The PDK used here is ASAP7 with modified .lib files: the timing, capacitance and power values were changed, while the .lef, .gds and wire RC files are unchanged. All results below are for the modified .lib, and differ from what the original PDK gives.

===== config.mk =====
export PLATFORM = asap7
export DESIGN_NAME = jtcps1_snd_mix
export DESIGN_NICKNAME = d
export VERILOG_FILES = /design/src/rtl/jtcps1_snd_mix.sv
export SDC_FILE = /design/constraint.sdc
export NUM_CORES = 1
export LEC_CHECK = 0
export BC_NLDM_LIB_FILES = /design/modified/asap7sc7p5t_AO_RVT_FF_nldm_211120.lib /design/modified/asap7sc7p5t_INVBUF_RVT_FF_nldm_220122.lib /design/modified/asap7sc7p5t_OA_RVT_FF_nldm_211120.lib /design/modified/asap7sc7p5t_SIMPLE_RVT_FF_nldm_211120.lib /design/modified/asap7sc7p5t_SEQ_RVT_FF_nldm_220123.lib
export CORE_ASPECT_RATIO = 1.1
export CORE_UTILIZATION = 58
export CORNER = BC
export CTS_BUF_LIST = BUFx8_ASAP7_75t_R BUFx16f_ASAP7_75t_R
export DETAILED_ROUTE_END_ITERATION = 12
export DONT_BUFFER_PORTS = 1
export GPL_TIMING_DRIVEN = 0
export HOLD_SLACK_MARGIN = 2.0
export PLACE_DENSITY = 0.89
export SYNTH_ARGS = -nofsm -noshare
export SYNTH_HDL_FRONTEND = slang
export SYNTH_SLANG_ARGS = --single-unit

===== constraint.sdc =====
# times in ps, capacitances in fF
create_clock -name clk -period 430 [get_ports clk]
set_clock_uncertainty 10 [all_clocks]
set_input_delay 86 -clock clk [delete_from_list [all_inputs] [get_ports clk]]
set_output_delay 86 -clock clk [all_outputs]
set_load 2 [all_outputs]

===== src/rtl/jtcps1_snd_mix.sv =====
// CPS1 sound output stage: per-frame DC-blocking high-pass followed by
// master gain with saturation, producing a registered stereo pair plus a
// one-clock valid pulse.
// Build option: define JTCPS1_SNDMIX_DCBLOCK_EN to enable the DC blocker;
// when undefined the DC states pass the input through unchanged.
module jtcps1_snd_mix #(
  parameter int DCSH     = 8,
  parameter int GAINFRAC = 6
) (
  input  logic               clk,
  input  logic               rst,
  input  logic               sample,
  input  logic signed [15:0] left_in,
  input  logic signed [15:0] right_in,
  input  logic        [7:0]  gain,
  input  logic               mute,
  output logic signed [15:0] left,
  output logic signed [15:0] right,
  output logic               sample_out,
  output logic               clip
);

  localparam int AW = 16 + DCSH;

  typedef enum logic [2:0] {IDLE, L_DC, L_GAIN, R_DC, R_GAIN, OUT} state_t;

  state_t state, state_nx;

  logic               smp_cur, smp_prev;
  logic               start;
  logic signed [15:0] xl, xr;
  logic        [7:0]  g;
  logic signed [15:0] dc_x;
  logic signed [16:0] y_dc;
  logic signed [16:0] yl, yr;
  logic signed [16:0] mul_y;
  logic signed [25:0] my_ext, g_ext, p, q;
  logic signed [15:0] sat_v;
  logic               sat_ovf;
  logic signed [15:0] sl, sr;
  logic               cl, cr;

  assign start = smp_cur & ~smp_prev & (state == IDLE);
  assign dc_x  = (state == R_DC) ? xr : xl;

  // Sample strobe edge registers, FSM state and frame input latches
  always_ff @(posedge clk) begin
    if (rst) begin
      smp_cur  <= 1'b0;
      smp_prev <= 1'b0;
      state    <= IDLE;
      xl       <= '0;
      xr       <= '0;
      g        <= '0;
    end else begin
      smp_cur  <= sample;
      smp_prev <= smp_cur;
      state    <= state_nx;
      if (start) begin
        xl <= left_in;
        xr <= right_in;
        g  <= gain;
      end
    end
  end

  // Next-state sequencing: one clock per processing step
  always_comb begin
    state_nx = state;
    case (state)
      IDLE:    if (start) state_nx = L_DC;
      L_DC:    state_nx = L_GAIN;
      L_GAIN:  state_nx = R_DC;
      R_DC:    state_nx = R_GAIN;
      R_GAIN:  state_nx = OUT;
      OUT:     state_nx = IDLE;
      default: state_nx = IDLE;
    endcase
  end

`ifdef JTCPS1_SNDMIX_DCBLOCK_EN
  logic signed [AW-1:0] acc_l, acc_r;
  logic signed [AW-1:0] dc_acc;
  logic signed [15:0]   dc_v;
  logic signed [AW-1:0] y_ext;

  // One subtractor shared by both channels; the accumulator is selected by state
  always_comb begin
    dc_acc = (state == R_DC) ? acc_r : acc_l;
    dc_v   = 16'(dc_acc >>> DCSH);
    y_dc   = {dc_x[15], dc_x} - {dc_v[15], dc_v};
    y_ext  = {{(AW-17){y_dc[16]}}, y_dc};
  end

  // Leaky integrators tracking the DC level of each channel
  always_ff @(posedge clk) begin
    if (rst) begin
      acc_l <= '0;
      acc_r <= '0;
    end else begin
      if (state == L_DC) acc_l <= acc_l + y_ext;
      if (state == R_DC) acc_r <= acc_r + y_ext;
    end
  end
`else
  // DC stage is a pass-through: sign-extend the input
  always_comb begin
    y_dc = {dc_x[15], dc_x};
  end
`endif

  // Single time-shared multiplier followed by floor shift and saturation
  always_comb begin
    mul_y   = (state == R_GAIN) ? yr : yl;
    my_ext  = {{9{mul_y[16]}}, mul_y};
    g_ext   = {18'd0, g};
    p       = my_ext * g_ext;
    q       = p >>> GAINFRAC;
    sat_ovf = 1'b0;
    sat_v   = q[15:0];
    if (q > 26'sd32767) begin
      sat_v   = 16'sh7fff;
      sat_ovf = 1'b1;
    end else if (q < -26'sd32768) begin
      sat_v   = 16'sh8000;
      sat_ovf = 1'b1;
    end
  end

  // Per-channel intermediate results and the registered outputs
  always_ff @(posedge clk) begin
    if (rst) begin
      yl         <= '0;
      yr         <= '0;
      sl         <= '0;
      sr         <= '0;
      cl         <= 1'b0;
      cr         <= 1'b0;
      left       <= '0;
      right      <= '0;
      clip       <= 1'b0;
      sample_out <= 1'b0;
    end else begin
      sample_out <= 1'b0;
      case (state)
        L_DC:   yl <= y_dc;
        R_DC:   yr <= y_dc;
        L_GAIN: begin sl <= sat_v; cl <= sat_ovf; end
        R_GAIN: begin sr <= sat_v; cr <= sat_ovf; end
        OUT: begin
          left       <= mute ? '0 : sl;
          right      <= mute ? '0 : sr;
          clip       <= cl | cr;
          sample_out <= 1'b1;
        end
        default: ;
      endcase
    end
  end

endmodule


===== asap7_excerpts/config.mk =====
# From asap7/config.mk (excerpt)
# A value set with ?= is a default, which the design's own settings replace.
export DONT_USE_CELLS          = *x1p*_ASAP7* *xp*_ASAP7*
export DONT_USE_CELLS          += SDF* ICG*
export PLACE_DENSITY ?= 0.60
export MIN_ROUTING_LAYER       ?= M2
export MIN_CLK_ROUTING_LAYER   ?= M4
export MAX_ROUTING_LAYER       ?= M7

===== asap7_excerpts/tech.lef =====
# From asap7/lef/asap7_tech_1x_201209.lef (excerpt)
LAYER M1
  TYPE ROUTING ;
  DIRECTION VERTICAL ;
  PITCH 0.036 ;
  WIDTH 0.018 ;
END M1
LAYER M2
  TYPE ROUTING ;
  DIRECTION HORIZONTAL ;
  WIDTH 0.018 ;
  PITCH 0.045 0.036 ;
END M2
LAYER M3
  TYPE ROUTING ;
  DIRECTION VERTICAL ;
  PITCH 0.036 ;
  WIDTH 0.018 ;
END M3
LAYER M4
  TYPE ROUTING ;
  DIRECTION HORIZONTAL ;
  PITCH 0.048 ;
  WIDTH 0.024 ;
END M4
LAYER M5
  TYPE ROUTING ;
  DIRECTION VERTICAL ;
  PITCH 0.048 ;
  WIDTH 0.024 ;
END M5
LAYER M6
  TYPE ROUTING ;
  DIRECTION HORIZONTAL ;
  PITCH 0.064 ;
  WIDTH 0.032 ;
END M6
LAYER M7
  TYPE ROUTING ;
  DIRECTION VERTICAL ;
  PITCH 0.064 ;
  WIDTH 0.032 ;
  TYPE ROUTING ;
  DIRECTION VERTICAL ;
END M7
# From asap7/lef/asap7sc7p5t_28_R_1x_220121a.lef (excerpt)
SITE asap7sc7p5t
  CLASS CORE ;
  SIZE 0.054 BY 0.270 ;
END asap7sc7p5t

===== asap7_excerpts/setRC.tcl =====
# From asap7/setRC.tcl (excerpt)
# Resistance in kohm and capacitance in fF, per um of wire. Final timing uses extracted values instead.
set_layer_rc -layer M2 -resistance 4.62311E-02 -capacitance 1.84542E-01
set_layer_rc -layer M3 -resistance 3.63251E-02 -capacitance 1.53955E-01
set_layer_rc -layer M4 -resistance 2.03083E-02 -capacitance 1.89434E-01
set_layer_rc -layer M5 -resistance 1.93005E-02 -capacitance 1.71593E-01
set_layer_rc -layer M6 -resistance 1.18619E-02 -capacitance 1.76146E-01
set_layer_rc -layer M7 -resistance 1.25311E-02 -capacitance 1.47030E-01
set_wire_rc -signal -resistance 3.23151E-02 -capacitance 1.73323E-01
set_wire_rc -clock -resistance 5.13971E-02 -capacitance 1.44549E-01

===== asap7_excerpts/modified/cells.lib =====
/* Modified .lib (not the original ASAP7 values) */
/* Excerpt of the modified library that the flow read. Cells: for some kinds of gate, the type with
   the most total area after synthesis (run 1). It also covers part of the worst setup path after
   layout (run 1). Some of that path's arcs have their delay table, with only the index points near
   the path's slews and loads. Where several tables fit an arc's edges, the slowest sets its delay;
   tables that set no delay on this path are left out. The other tables are samples, cut to their
   first index points. Units and nominal conditions, the same in each file, are given once.
   Everything else is left out. */
/* /design/modified/asap7sc7p5t_AO_RVT_FF_nldm_211120.lib (modified) */
library (asap7sc7p5t_AO_RVT_FF_nldm_211120) {
  delay_model : table_lookup;
  capacitive_load_unit (1,ff);
  leakage_power_unit : "1pW";
  time_unit : "1ps";
  voltage_unit : "1V";
  nom_voltage : 0.77;
  lu_table_template (delay_template_7x7_x1) {
    variable_1 : input_net_transition;
    variable_2 : total_output_net_capacitance;
  }
  cell (AO21x1_ASAP7_75t_R) {
    area : 0.08748;
    pin (Y) {
      direction : output;
      function : "(A1 * A2) + (B)";
      timing () {
        related_pin : "A1";
        timing_sense : positive_unate;
        timing_type : combinational;
        cell_fall (delay_template_7x7_x1) {
          index_1 ("10, 20, 40");
          index_2 ("0.72, 1.44, 2.88");
          values ( \
            "8.34729, 9.50412, 11.5117", \
            "9.87173, 11.038, 13.0494", \
            "12.1022, 13.2947, 15.3638" \
          );
        }
      }
    }
    pin (A1) {
      direction : input;
      capacitance : 0.76261;
    }
    pin (A2) {
      direction : input;
      capacitance : 0.780033;
    }
    pin (B) {
      direction : input;
      capacitance : 0.780389;
    }
  }
  cell (AO221x1_ASAP7_75t_R) {
    area : 0.1458;
    leakage_power () {
      value : 83.0685;
    }
    pin (Y) {
      direction : output;
      function : "(A1 * A2) + (B1 * B2) + (C)";
    }
    pin (A1) {
      direction : input;
      capacitance : 0.64501;
    }
    pin (A2) {
      direction : input;
      capacitance : 0.602961;
    }
    pin (B1) {
      direction : input;
      capacitance : 0.701635;
    }
    pin (B2) {
      direction : input;
      capacitance : 0.661231;
    }
    pin (C) {
      direction : input;
      capacitance : 0.657327;
    }
  }
}
/* /design/modified/asap7sc7p5t_INVBUF_RVT_FF_nldm_220122.lib (modified) */
library (asap7sc7p5t_INVBUF_RVT_FF_nldm_211120) {
  lu_table_template (delay_template_7x7_x1) {
    variable_1 : input_net_transition;
    variable_2 : total_output_net_capacitance;
  }
  power_lut_template (power_template_7x7_x1) {
    variable_1 : input_transition_time;
    variable_2 : total_output_net_capacitance;
  }
  cell (BUFx2_ASAP7_75t_R) {
    area : 0.0729;
    leakage_power () {
      value : 94.8067;
    }
    pin (Y) {
      direction : output;
      function : "A";
    }
    pin (A) {
      direction : input;
      capacitance : 0.542419;
    }
  }
  cell (BUFx3_ASAP7_75t_R) {
    area : 0.08748;
    pin (Y) {
      direction : output;
      function : "A";
      timing () {
        related_pin : "A";
        timing_sense : positive_unate;
        timing_type : combinational;
        cell_rise (delay_template_7x7_x1) {
          index_1 ("5, 10");
          index_2 ("1.44, 2.88, 5.76");
          values ( \
            "6.84347, 7.82971, 9.53941", \
            "7.7454, 8.71878, 10.422" \
          );
        }
      }
    }
    pin (A) {
      direction : input;
      capacitance : 0.651902;
    }
  }
  cell (INVx1_ASAP7_75t_R) {
    area : 0.04374;
    leakage_power () {
      value : 22.5052;
    }
    pin (Y) {
      direction : output;
      function : "!A";
      timing () {
        related_pin : "A";
        timing_sense : negative_unate;
        timing_type : combinational;
        cell_rise (delay_template_7x7_x1) {
          index_1 ("10, 20");
          index_2 ("0.72, 1.44, 2.88");
          values ( \
            "4.16623, 5.52662, 7.93057", \
            "5.47239, 7.2794, 10.1268" \
          );
        }
      }
      internal_power () {
        related_pin : "A";
        rise_power (power_template_7x7_x1) {
          index_1 ("5, 10, 20");
          index_2 ("0.72, 1.44, 2.88");
          values ( \
            "0.151431, 0.15596, 0.159676", \
            "0.145802, 0.148527, 0.151286", \
            "0.147768, 0.148833, 0.149721" \
          );
        }
      }
    }
    pin (A) {
      direction : input;
      capacitance : 0.813622;
    }
  }
}
/* /design/modified/asap7sc7p5t_OA_RVT_FF_nldm_211120.lib (modified) */
library (asap7sc7p5t_OA_RVT_FF_nldm_211120) {
  lu_table_template (delay_template_7x7_x1) {
    variable_1 : input_net_transition;
    variable_2 : total_output_net_capacitance;
  }
  cell (OA211x2_ASAP7_75t_R) {
    area : 0.11664;
    leakage_power () {
      value : 97.7843;
    }
    pin (Y) {
      direction : output;
      function : "(A1 * B * C) + (A2 * B * C)";
    }
    pin (A1) {
      direction : input;
      capacitance : 0.606106;
    }
    pin (A2) {
      direction : input;
      capacitance : 0.638869;
    }
    pin (B) {
      direction : input;
      capacitance : 0.489459;
    }
    pin (C) {
      direction : input;
      capacitance : 0.500932;
    }
  }
  cell (OA31x2_ASAP7_75t_R) {
    area : 0.2187;
    pin (Y) {
      direction : output;
      function : "(A1 * B1) + (A2 * B1) + (A3 * B1)";
      timing () {
        related_pin : "A3";
        timing_sense : positive_unate;
        timing_type : combinational;
        cell_fall (delay_template_7x7_x1) {
          index_1 ("5, 10, 20");
          index_2 ("2.88, 5.76");
          values ( \
            "12.9974, 15.8386", \
            "13.8453, 16.6933", \
            "15.7051, 18.532" \
          );
        }
      }
    }
    pin (A1) {
      direction : input;
      capacitance : 1.09408;
    }
    pin (A2) {
      direction : input;
      capacitance : 1.09891;
    }
    pin (A3) {
      direction : input;
      capacitance : 1.29773;
    }
    pin (B1) {
      direction : input;
      capacitance : 0.622904;
    }
  }
}
/* /design/modified/asap7sc7p5t_SIMPLE_RVT_FF_nldm_211120.lib (modified) */
library (asap7sc7p5t_SIMPLE_RVT_FF_nldm_250407) {
  lu_table_template (delay_template_7x7) {
    variable_1 : input_net_transition;
    variable_2 : total_output_net_capacitance;
  }
  power_lut_template (power_template_7x7) {
    variable_1 : input_transition_time;
    variable_2 : total_output_net_capacitance;
  }
  cell (AND2x2_ASAP7_75t_R) {
    area : 0.08748;
    cell_leakage_power : 101.442;
    leakage_power () {
      value : 101.442;
    }
    pin (Y) {
      direction : output;
      function : "(A * B)";
    }
    pin (A) {
      direction : input;
      capacitance : 0.51463;
    }
    pin (B) {
      direction : input;
      capacitance : 0.52508;
    }
  }
  cell (AND4x1_ASAP7_75t_R) {
    area : 0.10206;
    pin (Y) {
      direction : output;
      function : "(A * B * C * D)";
      timing () {
        related_pin : "B";
        timing_sense : positive_unate;
        timing_type : combinational;
        cell_rise (delay_template_7x7) {
          index_1 ("5, 10");
          index_2 ("1.44, 2.88");
          values ( \
            "23.2283, 28.0631", \
            "24.134, 28.9659" \
          );
        }
      }
    }
    pin (A) {
      direction : input;
      capacitance : 0.598407;
    }
    pin (B) {
      direction : input;
      capacitance : 0.558612;
    }
    pin (C) {
      direction : input;
      capacitance : 0.557021;
    }
    pin (D) {
      direction : input;
      capacitance : 0.573351;
    }
  }
  cell (FAx1_ASAP7_75t_R) {
    area : 0.20412;
    cell_leakage_power : 101.801;
    leakage_power () {
      value : 101.801;
    }
    pin (CON) {
      direction : output;
      function : "(!A * !B) + (!A * !CI) + (!B * !CI)";
      internal_power () {
        related_pin : "CI";
        rise_power (power_template_7x7) {
          index_1 ("5, 10, 20");
          index_2 ("0.72, 1.44, 2.88");
          values ( \
            "0.383381, 0.386022, 0.387967", \
            "0.377739, 0.38188, 0.385456", \
            "0.368862, 0.374901, 0.380759" \
          );
        }
      }
    }
    pin (SN) {
      direction : output;
      function : "(A * B * !CI) + (A * !B * CI) + (!A * B * CI) + (!A * !B * !CI)";
      timing () {
        related_pin : "A";
        timing_sense : non_unate;
        timing_type : combinational;
        cell_rise (delay_template_7x7) {
          index_1 ("10, 20, 40, 80");
          index_2 ("1.44, 2.88");
          values ( \
            "19.177, 28.5965", \
            "20.1656, 29.6619", \
            "21.8614, 31.5832", \
            "24.7376, 34.9314" \
          );
        }
      }
    }
    pin (A) {
      direction : input;
      capacitance : 1.90025;
    }
    pin (B) {
      direction : input;
      capacitance : 2.08504;
    }
    pin (CI) {
      direction : input;
      capacitance : 1.5357;
    }
  }
  cell (NAND2x1_ASAP7_75t_R) {
    area : 0.08748;
    cell_leakage_power : 42.3532;
    leakage_power () {
      value : 42.3532;
    }
    pin (Y) {
      direction : output;
      function : "(!A) + (!B)";
      timing () {
        related_pin : "A";
        timing_sense : negative_unate;
        timing_type : combinational;
        cell_rise (delay_template_7x7) {
          index_1 ("5, 10, 20");
          index_2 ("0.72, 1.44");
          values ( \
            "6.97945, 8.78148", \
            "8.45458, 10.2674", \
            "11.0649, 13.2218" \
          );
        }
      }
    }
    pin (A) {
      direction : input;
      capacitance : 0.960292;
    }
    pin (B) {
      direction : input;
      capacitance : 0.961689;
    }
  }
  cell (NOR2x1_ASAP7_75t_R) {
    area : 0.08748;
    cell_leakage_power : 42.2031;
    leakage_power () {
      value : 42.2031;
    }
    pin (Y) {
      direction : output;
      function : "(!A * !B)";
    }
    pin (A) {
      direction : input;
      capacitance : 1.06765;
    }
    pin (B) {
      direction : input;
      capacitance : 1.08211;
    }
  }
  cell (NOR2x2_ASAP7_75t_R) {
    area : 0.1458;
    pin (Y) {
      direction : output;
      function : "(!A * !B)";
      timing () {
        related_pin : "A";
        timing_sense : negative_unate;
        timing_type : combinational;
        cell_rise (delay_template_7x7) {
          index_1 ("10, 20");
          index_2 ("2.88, 5.76");
          values ( \
            "5.81554, 8.01253", \
            "6.94266, 9.38086" \
          );
        }
      }
    }
    pin (A) {
      direction : input;
      capacitance : 2.06614;
    }
    pin (B) {
      direction : input;
      capacitance : 2.18205;
    }
  }
  cell (OR2x2_ASAP7_75t_R) {
    area : 0.08748;
    cell_leakage_power : 81.1672;
    leakage_power () {
      value : 81.1672;
    }
    pin (Y) {
      direction : output;
      function : "(A) + (B)";
    }
    pin (A) {
      direction : input;
      capacitance : 0.545413;
    }
    pin (B) {
      direction : input;
      capacitance : 0.54344;
    }
  }
  cell (OR4x1_ASAP7_75t_R) {
    area : 0.10206;
    pin (Y) {
      direction : output;
      function : "(A) + (B) + (C) + (D)";
      timing () {
        related_pin : "B";
        timing_sense : positive_unate;
        timing_type : combinational;
        cell_fall (delay_template_7x7) {
          index_1 ("5, 10, 20, 40");
          index_2 ("1.44, 2.88, 5.76");
          values ( \
            "24.7572, 29.1298, 36.4916", \
            "25.632, 30.0039, 37.3695", \
            "27.6159, 31.9899, 39.3629", \
            "31.3001, 35.7403, 43.2131" \
          );
        }
      }
    }
    pin (A) {
      direction : input;
      capacitance : 0.624084;
    }
    pin (B) {
      direction : input;
      capacitance : 0.582963;
    }
    pin (C) {
      direction : input;
      capacitance : 0.581717;
    }
    pin (D) {
      direction : input;
      capacitance : 0.598921;
    }
  }
  cell (XNOR2x2_ASAP7_75t_R) {
    area : 0.16038;
    cell_leakage_power : 186.782;
    leakage_power () {
      value : 186.782;
    }
    pin (Y) {
      direction : output;
      function : "(A * B) + (!A * !B)";
      timing () {
        related_pin : "A";
        timing_sense : negative_unate;
        timing_type : combinational;
        when : "!B";
        cell_fall (delay_template_7x7) {
          index_1 ("5, 10, 20");
          index_2 ("1.44, 2.88");
          values ( \
            "25.1241, 27.7796", \
            "26.6209, 29.2749", \
            "29.0804, 31.7228" \
          );
        }
      }
    }
    pin (A) {
      direction : input;
      capacitance : 0.952371;
    }
    pin (B) {
      direction : input;
      capacitance : 0.892619;
    }
  }
}
/* /design/modified/asap7sc7p5t_SEQ_RVT_FF_nldm_220123.lib (modified) */
library (asap7sc7p5t_SEQ_RVT_FF_nldm_220123) {
  lu_table_template (delay_template_7x7) {
    variable_1 : input_net_transition;
    variable_2 : total_output_net_capacitance;
  }
  power_lut_template (passive_power_template_7x1) {
    variable_1 : input_transition_time;
  }
  cell (DFFHQNx1_ASAP7_75t_R) {
    area : 0.2916;
    leakage_power () {
      value : 152.205;
    }
    pin (QN) {
      direction : output;
      function : "IQN";
      timing () {
        related_pin : "CLK";
        timing_sense : non_unate;
        timing_type : rising_edge;
        cell_fall (delay_template_7x7) {
          index_1 ("5, 10, 20");
          index_2 ("1.44, 2.88");
          values ( \
            "20.7576, 24.108", \
            "21.6439, 24.9951", \
            "23.2192, 26.5668" \
          );
        }
      }
    }
    pin (CLK) {
      direction : input;
      capacitance : 0.558551;
      internal_power () {
        when : "(!D * !QN)";
        fall_power (passive_power_template_7x1) {
          index_1 ("5, 10");
          values ( \
            "0.635046, 0.62992" \
          );
        }
      }
    }
    pin (D) {
      direction : input;
      capacitance : 0.664844;
    }
    ff (IQN,IQNN) {
      clocked_on : "CLK";
      next_state : "!D";
    }
  }
}

The following results are with the modified .lib, not the original.
# [Word level (Yosys, flattened, before mapping)]
# Index checks and enable logic that the tools add are counted.
[totals] ff_bits=145 input_bits=44
[classes] bitwise=4 n_mul=1 n_eq_ne=6 n_lt_le_gt_ge=2 reduce_logical=1 mux=11
[ops] operator="$mux 16" n=5
[ops] operator="$mul 17x9->26" n=1
[ops] operator="$gt 20x16->1 const B" n=1
[ops] operator="$lt 20x16->1 const B" n=1
[ops] operator="$mux 17" n=1
[ops] operator="$pmux 3 s5" n=1
[ops] operator="$eq 3x2->1 const B" n=2
[ops] operator="$eq 3x3->1 const B" n=2
[ops] operator="$eq 3x1->1 const B" n=1
[ops] operator="$logic_not 3->1" n=1
[ops] operator="$mux 1" n=3
[ops] operator="$mux 3" n=1
[ops] operator="$and 1x1->1" n=2
[ops] operator="$ne 2x2->1 const B" n=1
[ops] operator="$not 1->1" n=1
[ops] operator="$or 1x1->1" n=1

# [Depth between registers and ports, before layout]
# Gate-level depths: netlist (run 1).
[logic_depth] ltp_word=6 depth_mapped=30 mapped_depth_nobuf=26

# [Worst setup path after synthesis (run 1)]
# OpenSTA, ideal clock, no wires.
[synth_path] path_type="reg2reg" from="reg state[2]" to="reg sl[10]" path_stages_with_launch=26 t_arrival_ps=457.5 period_less_slack_ps=470.6 setup_time_ps=3.1 path_slack_ps=-40.6 n_path_buf=3 cell_sequence="DFFHQNx1 > INVx1 > BUFx2 > AND3x1 > AND2x2 > AO21x1 > BUFx2 > NOR2x1 > XNOR2x2 > XNOR2x2 > FAx1 > INVx1 > FAx1 > INVx1 > FAx1 > XOR2x2 > AND4x1 > AND2x2 > NAND2x1 > OR3x1 > AND2x2 > XNOR2x2 > AND4x2 > NOR3x2 > BUFx6f > AO221x1"
[synth_via] elab_chain_cells=6
[synth_lines] item="start: declaration" line_no="27" rtl="state_t state, state_nx;"
[synth_lines] item="start signal: assignment" line_no="58" rtl="state <= state_nx;"
[synth_lines] item="$eq 3x3->1" line_no="114" rtl="mul_y = (state == R_GAIN) ? yr : yl;"
[synth_lines] item="$mux 17" line_no="114"
[synth_lines] item="$mul 17x9->26" line_no="117" rtl="p = my_ext * g_ext;"
[synth_lines] item="$lt 20x16->1" line_no="124" rtl="end else if (q < -26'sd32768) begin"
[synth_lines] item="$mux 16" line_no="124"
[synth_lines] item="$mux 16" line_no="121" rtl="if (q > 26'sd32767) begin"
[synth_lines] item="end signal: assignment" line_no="148" rtl="L_GAIN: begin sl <= sat_v; cl <= sat_ovf; end"
[synth_lines] item="end: declaration" line_no="40" rtl="logic signed [15:0] sl, sr;"
# Several ways; a longest one is shown, not always the timed one.
# A chain may end at the register's enable or synchronous reset.

# [Worst setup path in the final report (run 1)]
[layout_path] from="reg state[2]" to="reg sr[1]"
[layout_via] elab_chain_cells=6
[layout_lines] item="$eq 3x3->1 *" line_no="114, 145"
[layout_lines] item="$mux 17" line_no="114"
[layout_lines] item="$mul 17x9->26" line_no="117"
[layout_lines] item="$lt 20x16->1" line_no="124"
[layout_lines] item="$mux 16" line_no="124"
[layout_lines] item="$mux 16" line_no="121"
[layout_lines] item="end signal: assignment" line_no="149" rtl="R_GAIN: begin sr <= sat_v; cr <= sat_ovf; end"
[layout_lines] item="end: declaration" line_no="40"
# Mark *: on every way between the ends. The rest lies on a longest branch, timed or not.

# [Cells and area after synthesis (run 1), for the excerpt's cell types]
[synth_cell_usage] cell="DFFHQNx1" n=145 area_um2=42.282
[synth_cell_usage] cell="FAx1" n=90 area_um2=18.371
[synth_cell_usage] cell="INVx1" n=258 area_um2=11.285
[synth_cell_usage] cell="OA211x2" n=78 area_um2=9.098
[synth_cell_usage] cell="NAND2x1" n=95 area_um2=8.311
[synth_cell_usage] cell="NOR2x1" n=90 area_um2=7.873
[synth_cell_usage] cell="XNOR2x2" n=43 area_um2=6.896
[synth_cell_usage] cell="BUFx2" n=75 area_um2=5.468
[synth_cell_usage] cell="AO221x1" n=35 area_um2=5.103
[synth_cell_usage] cell="OR2x2" n=57 area_um2=4.986
[synth_cell_usage] cell="AND2x2" n=32 area_um2=2.799
[synth_cell_usage] cell="OR4x1" n=26 area_um2=2.654
[synth_cell_usage] cell="AO21x1" n=24 area_um2=2.100
[synth_cell_usage] cell="OA31x2" n=4 area_um2=0.875
[synth_cell_usage] cell="AND4x1" n=8 area_um2=0.816
[synth_cell_usage] cell="NOR2x2" n=2 area_um2=0.292
[synth_cell_usage] cell="BUFx3" n=3 area_um2=0.262
[synth_cell_usage] cell="other types (26)" n=184 area_um2=25.223
[synth_cell_usage] cell="total" n=1249 area_um2=154.694

# [Slew, load and delay along the final worst setup path (run 1)]
# Extracted parasitics: loads include the wires, and delays are computed at the effective capacitance, not at the whole load.
[layout_path_start] path_type="reg2reg" launch_clk_at_ps=34.0
[layout_path_arcs] cell="DFFHQNx1" pins="CLK->QN" edges="rise->fall" input_wire_delay_ps=0.0 in_slew_ps=6.2 fanout=3 load_cap_fF=2.46 cell_delay_ps=23.2
[layout_path_arcs] cell="INVx1" pins="A->Y" edges="fall->rise" input_wire_delay_ps=0.2 in_slew_ps=13.4 fanout=2 load_cap_fF=2.12 cell_delay_ps=7.2
[layout_path_arcs] cell="BUFx6f" pins="A->Y" edges="rise->rise" input_wire_delay_ps=0.2 in_slew_ps=10.3 fanout=4 load_cap_fF=3.81 cell_delay_ps=7.8
[layout_path_arcs] cell="BUFx3" pins="A->Y" edges="rise->rise" input_wire_delay_ps=0.3 in_slew_ps=4.5 fanout=3 load_cap_fF=4.54 cell_delay_ps=8.3
[layout_path_arcs] cell="AND4x1" pins="B->Y" edges="rise->rise" input_wire_delay_ps=1.0 in_slew_ps=8.4 fanout=2 load_cap_fF=2.07 cell_delay_ps=25.9
[layout_path_arcs] cell="AO21x1" pins="B->Y" edges="rise->rise" input_wire_delay_ps=0.2 in_slew_ps=18.7 fanout=1 load_cap_fF=1.66 cell_delay_ps=8.6
[layout_path_arcs] cell="BUFx6f" pins="A->Y" edges="rise->rise" input_wire_delay_ps=0.2 in_slew_ps=7.2 fanout=8 load_cap_fF=7.32 cell_delay_ps=7.7
[layout_path_arcs] cell="OR2x2" pins="B->Y" edges="rise->rise" input_wire_delay_ps=1.8 in_slew_ps=8.9 fanout=1 load_cap_fF=1.93 cell_delay_ps=14.4
[layout_path_arcs] cell="FAx1" pins="A->SN" edges="rise->fall" input_wire_delay_ps=0.1 in_slew_ps=8.8 fanout=1 load_cap_fF=2.10 cell_delay_ps=24.1
[layout_path_arcs] cell="FAx1" pins="A->SN" edges="fall->rise" input_wire_delay_ps=0.2 in_slew_ps=24.7 fanout=2 load_cap_fF=1.73 cell_delay_ps=22.4
[layout_path_arcs] cell="XNOR2x2" pins="B->Y" edges="rise->fall" input_wire_delay_ps=0.2 in_slew_ps=23.2 fanout=2 load_cap_fF=1.82 cell_delay_ps=29.6
[layout_path_arcs] cell="AO21x1" pins="A1->Y" edges="fall->fall" input_wire_delay_ps=0.2 in_slew_ps=10.2 fanout=1 load_cap_fF=0.76 cell_delay_ps=8.4
[layout_path_arcs] cell="(+5 left out)"
[layout_path_arcs] cell="AO211x2" pins="A2->Y" edges="fall->fall" input_wire_delay_ps=0.2 in_slew_ps=6.6 fanout=2 load_cap_fF=1.81 cell_delay_ps=9.5
[layout_path_arcs] cell="AO22x2" pins="A1->Y" edges="fall->fall" input_wire_delay_ps=0.2 in_slew_ps=4.8 fanout=3 load_cap_fF=2.52 cell_delay_ps=11.0
[layout_path_arcs] cell="OA222x2" pins="B1->Y" edges="fall->fall" input_wire_delay_ps=0.4 in_slew_ps=6.2 fanout=2 load_cap_fF=2.37 cell_delay_ps=15.9
[layout_path_arcs] cell="AOI211x1" pins="C->Y" edges="fall->rise" input_wire_delay_ps=0.2 in_slew_ps=8.6 fanout=3 load_cap_fF=2.33 cell_delay_ps=8.3
[layout_path_arcs] cell="OR3x1" pins="A->Y" edges="rise->rise" input_wire_delay_ps=0.3 in_slew_ps=15.1 fanout=1 load_cap_fF=0.86 cell_delay_ps=11.9
[layout_path_arcs] cell="AND3x1" pins="B->Y" edges="rise->rise" input_wire_delay_ps=0.1 in_slew_ps=7.2 fanout=1 load_cap_fF=1.39 cell_delay_ps=19.5
[layout_path_arcs] cell="XNOR2x2" pins="A->Y" edges="rise->fall" input_wire_delay_ps=0.2 in_slew_ps=13.0 fanout=3 load_cap_fF=2.53 cell_delay_ps=29.2
[layout_path_arcs] cell="OR4x1" pins="B->Y" edges="fall->fall" input_wire_delay_ps=0.4 in_slew_ps=11.9 fanout=1 load_cap_fF=1.56 cell_delay_ps=26.3
[layout_path_arcs] cell="OA31x2" pins="A3->Y" edges="fall->fall" input_wire_delay_ps=0.2 in_slew_ps=13.5 fanout=2 load_cap_fF=4.38 cell_delay_ps=15.8
[layout_path_arcs] cell="NOR2x2" pins="A->Y" edges="fall->rise" input_wire_delay_ps=0.3 in_slew_ps=12.5 fanout=3 load_cap_fF=4.74 cell_delay_ps=7.4
[layout_path_arcs] cell="BUFx4f" pins="A->Y" edges="rise->rise" input_wire_delay_ps=0.4 in_slew_ps=13.2 fanout=5 load_cap_fF=3.72 cell_delay_ps=8.9
[layout_path_arcs] cell="AO221x1" pins="A2->Y" edges="rise->rise" input_wire_delay_ps=0.6 in_slew_ps=5.8 fanout=1 load_cap_fF=1.02 cell_delay_ps=11.1
[layout_capture] t_arrival_ps=464.0 required_time_ps=445.4 path_slack_ps=-18.6

The following results are with the modified .lib, not the original.
==> flow_metrics.env, run 1 <==
export IMPL_end_kind="flip-flop"
export IMPL_grt_ovfl_total=0
export IMPL_syn_cell_area_um2=155
export IMPL_fin_cells=1496
export IMPL_arrival_ps=464
export IMPL_finalPower_mw=1.44
export IMPL_grt_setup_unrepaired="yes"
export IMPL_final_nets=1491
export IMPL_mostFrequentLayoutCell="INVx1"
export IMPL_status="finished, violations left"
export IMPL_synthXorXnorAreaFrac=0.0709
export IMPL_worst_r2r_path_depth=28
export IMPL_crit_path_top_delay_cell="XNOR2x2"
export IMPL_cts_tree="built"
export IMPL_portBuffers=0
export IMPL_grt_pass1_wl_um=4970
export IMPL_peakVddDrop_mv=4.63
export IMPL_slew_violations=0
export IMPL_power_density_nw_per_um2=8190
export IMPL_hold_start="sr[5]"
export IMPL_synth_fa_ha_area_frac=0.137
export IMPL_holdPathEnd="right[5]"
export IMPL_core_region_area_um2=264
export IMPL_chipWidth_um=17.6
export IMPL_clk_pin_slew_ps=7
export IMPL_worstSetupStartpointType="flip-flop"
export IMPL_route_detailed_drc=0
export IMPL_period_share=1.04
export IMPL_slew_headroom=0.839
export IMPL_hold_path_class="flip-flop to flip-flop"
export IMPL_cp_data_required_time_ps=445
export IMPL_syn_num_nets=1383
export IMPL_clock_latency_ps=36
export IMPL_setup_viol=30
export IMPL_ys_async_sr_fraction=0
export IMPL_syn_area_per_cell_um2=0.124
export IMPL_violations="setup timing"
export IMPL_start_util=0.587
export IMPL_crit_type="flip-flop to flip-flop"
export IMPL_timing_rr_end="sr[1]"
export IMPL_globalplace_congestion=0.589
export IMPL_cp_buffers_inverters=5
export IMPL_synth_seq_area_share=0.273
export IMPL_hpwl_um=2340
export IMPL_postCtsHoldBufs=0
export IMPL_fillers=1047
export IMPL_die_area_um2=336
export IMPL_worstMarginPinSlew_ps=51.5
export IMPL_htreeDepth=4
export IMPL_routed_wl_um=3320
export IMPL_grt_pass1_vias=10400
export IMPL_max_freq_mhz=2230
export IMPL_drive_gt1_frac=0.372
export IMPL_r2r_slack_ps=-19
export IMPL_drt_iter0_markers=361
export IMPL_vias_per_cell=7.49
export IMPL_grt_max_degree=17
export IMPL_synth_comb_area_leader="simple AND/OR/NAND/NOR gates"
export IMPL_cp_top_family="simple AND/OR/NAND/NOR gates"
export IMPL_place_inst=1375
export IMPL_rr_startpoint="state[2]"
export IMPL_dr_pass1_iters=4
export IMPL_critical_path_top_cell_by_count="FAx1"
export IMPL_cp_max_fo=8
export IMPL_cts_root_buf="BUFx8"
export IMPL_holdPathStages=1
export IMPL_std_cell_rows=63
export IMPL_fin_crit_ps=449
export IMPL_leakage_nw=121
export IMPL_die_h_um=19.1
export IMPL_utilization=0.665
export IMPL_io_pins=78
export IMPL_ys_ff_latch=145
export IMPL_area_delta_synth_final_pct=13.4
export IMPL_diodes=0
export IMPL_slowest_delay_ps=30
export IMPL_synth_cell_types=43
export IMPL_track_usage=0.114
export IMPL_hold_slack_ps=6.75
export IMPL_synthCells=1249
export IMPL_clockBufferDepth=2
export IMPL_antenna_left=0
export IMPL_clock_sinks=145
export IMPL_synth_compound_area_frac=0.196
export IMPL_synthSimpleGateAreaFrac=0.210
export IMPL_layout_common_cells="255 x INVx1, 145 x DFFHQNx1, 93 x NAND2x1, 90 x BUFx3, 90 x FAx1"
export IMPL_vias=11200
export IMPL_layout_setup_ws_ps=-18.6
export IMPL_synth_main_ff_cell="DFFHQNx1"
export IMPL_synth_warnings=1
export IMPL_wl_per_cell_um=2.22
export IMPL_cts_made_buffers=17
export IMPL_max_cap_viol_count=0
export IMPL_hold_viol=0
[layout make-up]
type	instances	area [um2]	share of cell area
well taps	126	3.67	0.0210
plain buffers	78	6.74	0.0384
flip-flops and latches	145	42.3	0.241
multi-input cells	766	95.8	0.546
clock buffers	20	5.83	0.0333
repair buffers	91	8.33	0.0475
clock inverters	12	1.33	0.00757
inverters	258	11.4	0.0649
[routing by layer]
layer / vias up / GRT usage / routed length (um) / share of wire
M7: - / 0 / 10 / 0.0030
M6: 4 / 0 / 0 / 0
M5: 4 / 0.0382 / 139 / 0.042
M4: 123 / 0.0324 / 360 / 0.11
M3: 857 / 0.259 / 1830 / 0.55
M2: 6170 / 0.222 / 982 / 0.30
M1: 4040 / - / - / -
[per-stage QoR]
step / worst slack, ps / TNS, ps / cell area (um2)
6_report: -18.6 / -493 / 175
3_3_place_gp: -50.1 / -1460 / 160
5_1_grt: -26.1 / -706 / 175
2_1_floorplan: -14.5 / -348 / 156
4_1_cts: -13.1 / -326 / 172
3_5_place_dp: -53.4 / -1545 / 160
[power by group]
group	leakage (nW)	switching [mW]	internal [mW]	total (mW)
Clock	6.95	0.269	0.251	0.520
Combinational	89.8	0.245	0.157	0.403
Sequential	24.0	0.0236	0.489	0.513
Total	121	0.538	0.898	1.44
[cells in the mapped netlist, types with 2 or more instances]
| master | n | area [um2] |
|---|---|---|
| OR5x1 | 2 | 0.233 |
| BUFx2 | 75 | 5.47 |
| NAND3x1 | 2 | 0.321 |
| INVx1 | 258 | 11.3 |
| OA22x2 | 2 | 0.292 |
| AO21x1 | 24 | 2.10 |
| BUFx3 | 3 | 0.262 |
| AO211x2 | 6 | 1.40 |
| OAI22x1 | 32 | 4.67 |
| NOR2x2 | 2 | 0.292 |
| NOR3x2 | 2 | 0.583 |
| OA31x2 | 4 | 0.875 |
| MAJx2 | 21 | 2.76 |
| FAx1 | 90 | 18.4 |
| NOR2x1 | 90 | 7.87 |
| AOI211x1 | 4 | 0.700 |
| BUFx6f | 3 | 0.437 |
| AND2x2 | 32 | 2.80 |
| AO221x1 | 35 | 5.10 |
| AO31x2 | 5 | 1.17 |
| OR3x1 | 21 | 1.84 |
| AOI21x1 | 9 | 1.05 |
| AND4x1 | 8 | 0.816 |
| AO22x1 | 5 | 0.656 |
| OA211x2 | 78 | 9.10 |
| AND3x1 | 10 | 0.875 |
| XOR2x2 | 21 | 3.37 |
| NAND2x1 | 95 | 8.31 |
| DFFHQNx1 | 145 | 42.3 |
| XNOR2x2 | 43 | 6.90 |
| XNOR2x1 | 4 | 0.700 |
| OR4x1 | 26 | 2.65 |
| NOR3x1 | 2 | 0.321 |
| OAI21x1 | 8 | 0.933 |
| OR2x2 | 57 | 4.99 |
| OA21x2 | 18 | 1.84 |
[what timing repair did]
| item | in CTS | in global routing |
|---|---|---|
| gates cloned | 1 | 3 |
| setup buffers | 51 | 37 |
| endpoints found under the hold margin | 0 | 0 |
| endpoints found under the setup margin | 32 | 32 |
| pin swaps | 36 | 56 |
| gates resized for setup | 17 | 17 |
[worst max path at each step]
stage	from	end	slack, ps	depth (start not counted)
final	state[2]	sr[1]	-19	28
after floorplan	state[2]	sr[10]	-15	25
after global routing	state[2]	sr[8]	-26	28
after global placement	state[2]	sl[9]	-50	22
after CTS	state[2]	sr[8]	-13	29
after detailed placement	state[2]	sl[14]	-53	22
[kinds of logic (layout without fill, tap and decap cells)]
logic type / Yosys count / in the layout
AO/OA/AOI/OAI: 233 / 234
XOR/XNOR: 68 / 68
adder cells (fa/ha/maj): 111 / 111
buffers and inverters: 339 / 459
flip-flops: 145 / 145
AND/OR/NAND/NOR: 353 / 353
[registers in the layout (all words and copies together) (netlist names)]
| register | cells |
|---|---|
| cr | 1 |
| sl | 16 |
| g | 8 |
| right | 16 |
| xr | 16 |
| sr | 16 |
| xl | 16 |
| smp_cur | 1 |
| left | 16 |
| sample_out | 1 |
| smp_prev | 1 |
| yr | 16 |
| yl | 16 |
| clip | 1 |
| cl | 1 |
| state | 3 |
Power figures use the tool's default switching activity.
==> inputs of run 2 (changes only) <==
--- a/config.mk
+++ b/config.mk
@@ -7,14 +7,15 @@
 export LEC_CHECK = 0
 export BC_NLDM_LIB_FILES = /design/modified/asap7sc7p5t_AO_RVT_FF_nldm_211120.lib /design/modified/asap7sc7p5t_INVBUF_RVT_FF_nldm_220122.lib /design/modified/asap7sc7p5t_OA_RVT_FF_nldm_211120.lib /design/modified/asap7sc7p5t_SIMPLE_RVT_FF_nldm_211120.lib /design/modified/asap7sc7p5t_SEQ_RVT_FF_nldm_220123.lib
 export CORE_ASPECT_RATIO = 1.1
-export CORE_UTILIZATION = 58
+export CORE_MARGIN = 1.2
+export CORE_UTILIZATION = 64
 export CORNER = BC
 export CTS_BUF_LIST = BUFx8_ASAP7_75t_R BUFx16f_ASAP7_75t_R
 export DETAILED_ROUTE_END_ITERATION = 12
 export DONT_BUFFER_PORTS = 1
 export GPL_TIMING_DRIVEN = 0
 export HOLD_SLACK_MARGIN = 2.0
-export PLACE_DENSITY = 0.89
+export PLACE_DENSITY = 0.92
 export SYNTH_ARGS = -nofsm -noshare
 export SYNTH_HDL_FRONTEND = slang
 export SYNTH_SLANG_ARGS = --single-unit
==> constraint.sdc (replaced) <==
# times in ps, capacitances in fF
create_clock -name clk -period 420 [get_ports clk]
set_clock_uncertainty 10 [all_clocks]
set_input_delay 84 -clock clk [delete_from_list [all_inputs] [get_ports clk]]
set_output_delay 84 -clock clk [all_outputs]
set_load 2 [all_outputs]
The following results are with the modified .lib, not the original.
==> flow_metrics.env, run 2 (synthesis gave the netlist of run 1 again) <==
export IMPL_die_area_um2=322
export IMPL_layout_setup_ws_ps=-28.9
export IMPL_vias_per_cell=7.76
export IMPL_mostFrequentLayoutCell="INVx1"
export IMPL_fin_crit_ps=449
export IMPL_worst_r2r_path_depth=26
export IMPL_worstSetupStartpointType="flip-flop"
export IMPL_holdPathStages=1
export IMPL_dr_pass1_iters=5
export IMPL_hold_viol=0
export IMPL_worstMarginPinSlew_ps=51.9
export IMPL_start_util=0.659
export IMPL_peakVddDrop_mv=5.01
export IMPL_leakage_nw=123
export IMPL_grt_max_degree=19
export IMPL_area_delta_synth_final_pct=14.9
export IMPL_cp_top_family="XOR/XNOR gates"
export IMPL_grt_pass1_wl_um=5320
export IMPL_chipWidth_um=17.2
export IMPL_place_inst=1367
export IMPL_portBuffers=0
export IMPL_rr_startpoint="state[2]"
export IMPL_setup_viol=32
export IMPL_cp_startpoint="state[2]"
export IMPL_cp_max_fo=6
export IMPL_crit_type="flip-flop to flip-flop"
export IMPL_utilization=0.757
export IMPL_cts_made_buffers=17
export IMPL_status="finished, violations left"
export IMPL_die_h_um=18.7
export IMPL_violations="setup timing"
export IMPL_io_pins=78
export IMPL_cts_root_buf="BUFx8"
export IMPL_cts_tree="built"
export IMPL_totalNegativeSetupSlack_ps=-789
export IMPL_hpwl_um=2360
export IMPL_hold_start="sr[0]"
export IMPL_route_detailed_drc=0
export IMPL_grt_ovfl_total=0
export IMPL_clk_pin_slew_ps=8
export IMPL_htreeDepth=4
export IMPL_postCtsHoldBufs=0
export IMPL_vias=11700
export IMPL_wl_per_cell_um=2.44
export IMPL_crit_path_top_delay_cell="XNOR2x2"
export IMPL_arrival_ps=464
export IMPL_hold_path_class="flip-flop to flip-flop"
export IMPL_final_cell_area_um2=178
export IMPL_fin_cells=1503
export IMPL_cp_data_required_time_ps=435
export IMPL_layout_common_cells="254 x INVx1, 145 x DFFHQNx1, 108 x BUFx3, 93 x NAND2x1, 90 x FAx1"
export IMPL_slew_violations=0
export IMPL_routed_wl_um=3670
export IMPL_timing_rr_end="sr[6]"
export IMPL_globalplace_congestion=0.630
export IMPL_power_density_nw_per_um2=8640
export IMPL_final_nets=1506
export IMPL_track_usage=0.127
export IMPL_placed_area_um2=159
export IMPL_holdPathEnd="right[0]"
export IMPL_hold_slack_ps=6.64
export IMPL_grt_pass1_vias=10700
export IMPL_slew_headroom=0.838
export IMPL_max_freq_mhz=2230
export IMPL_period_share=1.07
export IMPL_grt_setup_unrepaired="yes"
export IMPL_slowest_delay_ps=28
export IMPL_diodes=0
export IMPL_clockBufferDepth=2
export IMPL_antenna_left=0
export IMPL_cp_buffers_inverters=4
export IMPL_r2r_slack_ps=-29
export IMPL_clock_latency_ps=38
export IMPL_clock_sinks=145
export IMPL_drt_iter0_markers=339
export IMPL_drive_gt1_frac=0.385
export IMPL_critical_path_top_cell_by_count="XNOR2x2"
export IMPL_max_cap_viol_count=0
export IMPL_end_kind="flip-flop"
export IMPL_core_region_area_um2=235
export IMPL_std_cell_rows=59
## run 2: through the flow
step	power, mW	setup WS (ps)
2_1_floorplan	0.858	-24.5
3_3_place_gp	0.896	-61.1
3_5_place_dp	0.900	-67.6
4_1_cts	1.50	-23.8
5_1_grt	1.56	-34.3
6_report	1.54	-28.9
## run 2: final cells by class
| type | count | area [um2] |
|---|---|---|
| Clock inverter | 15 | 2.97 |
| Timing Repair Buffer | 109 | 9.93 |
| Fill cell | 862 | 57.0 |
| Sequential cell | 145 | 42.3 |
| Multi-Input combinational cell | 765 | 95.9 |
| Clock buffer | 17 | 5.31 |
| Inverter | 258 | 11.4 |
| Tap cell | 118 | 3.44 |
| Buffer | 76 | 6.49 |
## run 2: layer usage
layer  vias up  global-route usage  wire (um)
M7           -                   0          0
M6           0                   0          0
M5           0              0.0348        154
M4         128              0.0334        437
M3        1102               0.299       2070
M2        6357               0.245       1010
M1        4069                   -          -
## run 2: power by group
group | switching (mW) | internal (mW)
registers | 0.0237 | 0.499
logic | 0.262 | 0.169
clock network | 0.326 | 0.257
total | 0.611 | 0.925
## run 2: how the worst max path moves through the flow
stage | endpoint | depth (start not counted) | slack [ps]
finish | sr[6] | 26 | -29
global route | sl[14] | 27 | -34
CTS | sr[6] | 30 | -24
detailed placement | sr[10] | 22 | -68
global placement | sr[14] | 22 | -61
floorplan | sr[10] | 25 | -25
## run 2: repair_timing
action                                  CTS  global route
pin swaps                                37            63
setup buffers                            57            48
endpoints found under the setup margin   34            32
resized for setup                        14            33
gates cloned                              3             1
## run 2: worst register-to-register path, stage delays in order, from the launching register on
cell and delay, ps:
DFFHQNx1 22, BUFx3 9, INVx3 4, AND3x4 21, AND2x4 18, AO21x2 12
NOR2x2 6, XNOR2x2 25, XOR2x2 26, XNOR2x2 28, XOR2x2 28, FAx1 24
INVx1 9, FAx1 10, MAJx2 13, AO211x2 11, AO22x2 11, OA222x2 16
AOI211x1 9, OR3x1 11, AND3x1 18, XNOR2x2 28, OR4x1 27, OA31x2 17
NOR2x2 8, BUFx6f 9, AO221x1 12
==> inputs of run 3 (changes only) <==
--- a/config.mk
+++ b/config.mk
@@ -6,7 +6,7 @@
 export NUM_CORES = 1
 export LEC_CHECK = 0
 export BC_NLDM_LIB_FILES = /design/modified/asap7sc7p5t_AO_RVT_FF_nldm_211120.lib /design/modified/asap7sc7p5t_INVBUF_RVT_FF_nldm_220122.lib /design/modified/asap7sc7p5t_OA_RVT_FF_nldm_211120.lib /design/modified/asap7sc7p5t_SIMPLE_RVT_FF_nldm_211120.lib /design/modified/asap7sc7p5t_SEQ_RVT_FF_nldm_220123.lib
-export CORE_ASPECT_RATIO = 1.1
+export CORE_ASPECT_RATIO = 2
 export CORE_MARGIN = 1.2
 export CORE_UTILIZATION = 64
 export CORNER = BC
The following results are with the modified .lib, not the original.
==> flow_metrics.env, run 3 (synthesis gave the netlist of run 1 again) <==
export IMPL_clk_pin_slew_ps=8
export IMPL_worstMarginPinSlew_ps=54.8
export IMPL_drt_iter0_markers=254
export IMPL_clock_latency_ps=36
export IMPL_grt_ovfl_total=0
export IMPL_layout_setup_ws_ps=-33.7
export IMPL_slew_violations=0
export IMPL_grt_pass1_wl_um=5130
export IMPL_clockBufferDepth=2
export IMPL_die_area_um2=327
export IMPL_vias_per_cell=7.11
export IMPL_core_region_area_um2=236
export IMPL_slew_headroom=0.829
export IMPL_peakVddDrop_mv=6.01
export IMPL_cp_data_required_time_ps=438
export IMPL_hpwl_um=2610
export IMPL_end_kind="flip-flop"
export IMPL_grt_setup_unrepaired="yes"
export IMPL_cts_root_buf="BUFx8"
export IMPL_routedLengthm2_um=832
export IMPL_route_detailed_drc=0
export IMPL_routed_wl_um=3430
export IMPL_slowest_delay_ps=30
export IMPL_cp_top_family="simple AND/OR/NAND/NOR gates"
export IMPL_max_freq_mhz=2200
export IMPL_clock_sinks=145
export IMPL_antenna_left=0
export IMPL_die_h_um=24.4
export IMPL_dp_slack_ps=-68.4
export IMPL_htreeDepth=4
export IMPL_std_cell_rows=80
export IMPL_chipWidth_um=13.4
export IMPL_fin_crit_ps=454
export IMPL_worstSetupStartpointType="flip-flop"
export IMPL_grt_pass1_vias=10600
export IMPL_hold_path_class="flip-flop to flip-flop"
export IMPL_setup_viol=32
export IMPL_final_nets=1490
export IMPL_violations="setup timing"
export IMPL_crit_path_top_delay_cell="XOR2x2"
export IMPL_io_pins=78
export IMPL_finalPower_mw=1.43
export IMPL_cp_buffers_inverters=8
export IMPL_layout_common_cells="257 x INVx1, 145 x DFFHQNx1, 93 x NAND2x1, 90 x FAx1, 85 x NOR2x1"
export IMPL_status="finished, violations left"
export IMPL_wl_m4_um=257
export IMPL_track_usage=0.124
export IMPL_vias=10900
export IMPL_arrival_ps=471
export IMPL_dr_pass1_iters=4
export IMPL_portBuffers=0
export IMPL_cp_max_fo=6
export IMPL_leakage_nw=121
export IMPL_hold_viol=0
export IMPL_power_density_nw_per_um2=8110
export IMPL_max_cap_viol_count=0
export IMPL_crit_type="flip-flop to flip-flop"
export IMPL_area_delta_synth_final_pct=13.9
export IMPL_postCtsHoldBufs=0
export IMPL_grt_max_degree=17
export IMPL_final_cell_area_um2=176
export IMPL_dr_wl_m3_um=2160
export IMPL_period_share=1.08
export IMPL_globalplace_congestion=0.560
export IMPL_drive_gt1_frac=0.374
export IMPL_cts_made_buffers=17
export IMPL_wl_per_cell_um=2.24
export IMPL_placed_area_um2=161
export IMPL_mostFrequentLayoutCell="INVx1"
export IMPL_start_util=0.657
export IMPL_diodes=0
export IMPL_cts_tree="built"
==> run 3: cell count changes in the layout (fill, tap and decap cells not counted), moves of 2 or more <==
cell	change
INVx6	-2
BUFx12f	+2
BUFx4f	+5
BUFx8	+2
BUFx3	-24
INVx3	+2
INVx1	+3
INVx8	-5
AO21x1	+2
AO21x2	-2
INVx2	+4
CKINVDCx6p67	-3
==> run 3: path summary, 6_finish.rpt <==
path,start,end,slack [ps],cells past startpoint
worst max-delay path,state[2],sl[12],-34,27
worst min-delay path,sl[10],left[10],8,1
worst max register to register,state[2],sl[12],-34,27
worst min register to register,sl[10],left[10],8,1
==> run 3: area by class of cell <==
| cell class | count | area [um2] |
|---|---|---|
| plain buffers | 77 | 6.68 |
| clock buffers | 19 | 5.66 |
| clock inverters | 12 | 0.816 |
| fillers | 965 | 59.3 |
| inverters | 258 | 11.4 |
| multi-input cells | 765 | 95.9 |
| flip-flops and latches | 145 | 42.3 |
| well taps | 160 | 4.67 |
| repair buffers | 92 | 8.89 |
==> run 3: layer usage <==
layer / up-vias / track usage / share of wire
M1: 4031 / - / -
M4: 117 / 0.0298 / 0.075
M3: 696 / 0.329 / 0.63
M5: 0 / 0.0506 / 0.051
M6: 0 / 0 / 0
M2: 6019 / 0.180 / 0.24
M7: - / 0 / 0
==> run 3: timing repair <==
item,CTS,global route
pin swaps,39,50
cloned,4,1
endpoints found under the setup margin,34,32
gates resized for setup,21,31
hold endpoints to repair,0,0
setup buffers,50,37
==> run 3: through the flow <==
step | setup TNS (ps) | hold WS, ps | std cells | utilization
after floorplan | -667 | 10.4 | 1249 | -
after global placement | -1959 | 10.8 | 1409 | 0.681
after detailed placement | -2060 | 11.0 | 1409 | 0.681
after CTS | -802 | 8.17 | 1493 | 0.731
after global routing | -1178 | 8.74 | 1528 | 0.748
final | -1001 | 8.06 | 1528 | 0.748
==> run 3: power breakdown <==
group	internal [mW]	leakage [nW]	total (mW)	switching [mW]
clock network	0.243	6.55	0.488	0.245
registers	0.502	24.0	0.525	0.0231
logic	0.163	90.7	0.416	0.252
total	0.908	121	1.43	0.520
==> run 3: worst reg2reg max path: cells and delay by family, from the launching register on <==
family / cells / stage delay (ps)
flip-flops: 1 / 28
AO/OA/AOI/OAI: 2 / 24
XOR/XNOR: 4 / 102
adder cells (fa/ha/maj): 3 / 58
AND/OR/NAND/NOR: 10 / 160
buffers and inverters: 8 / 64
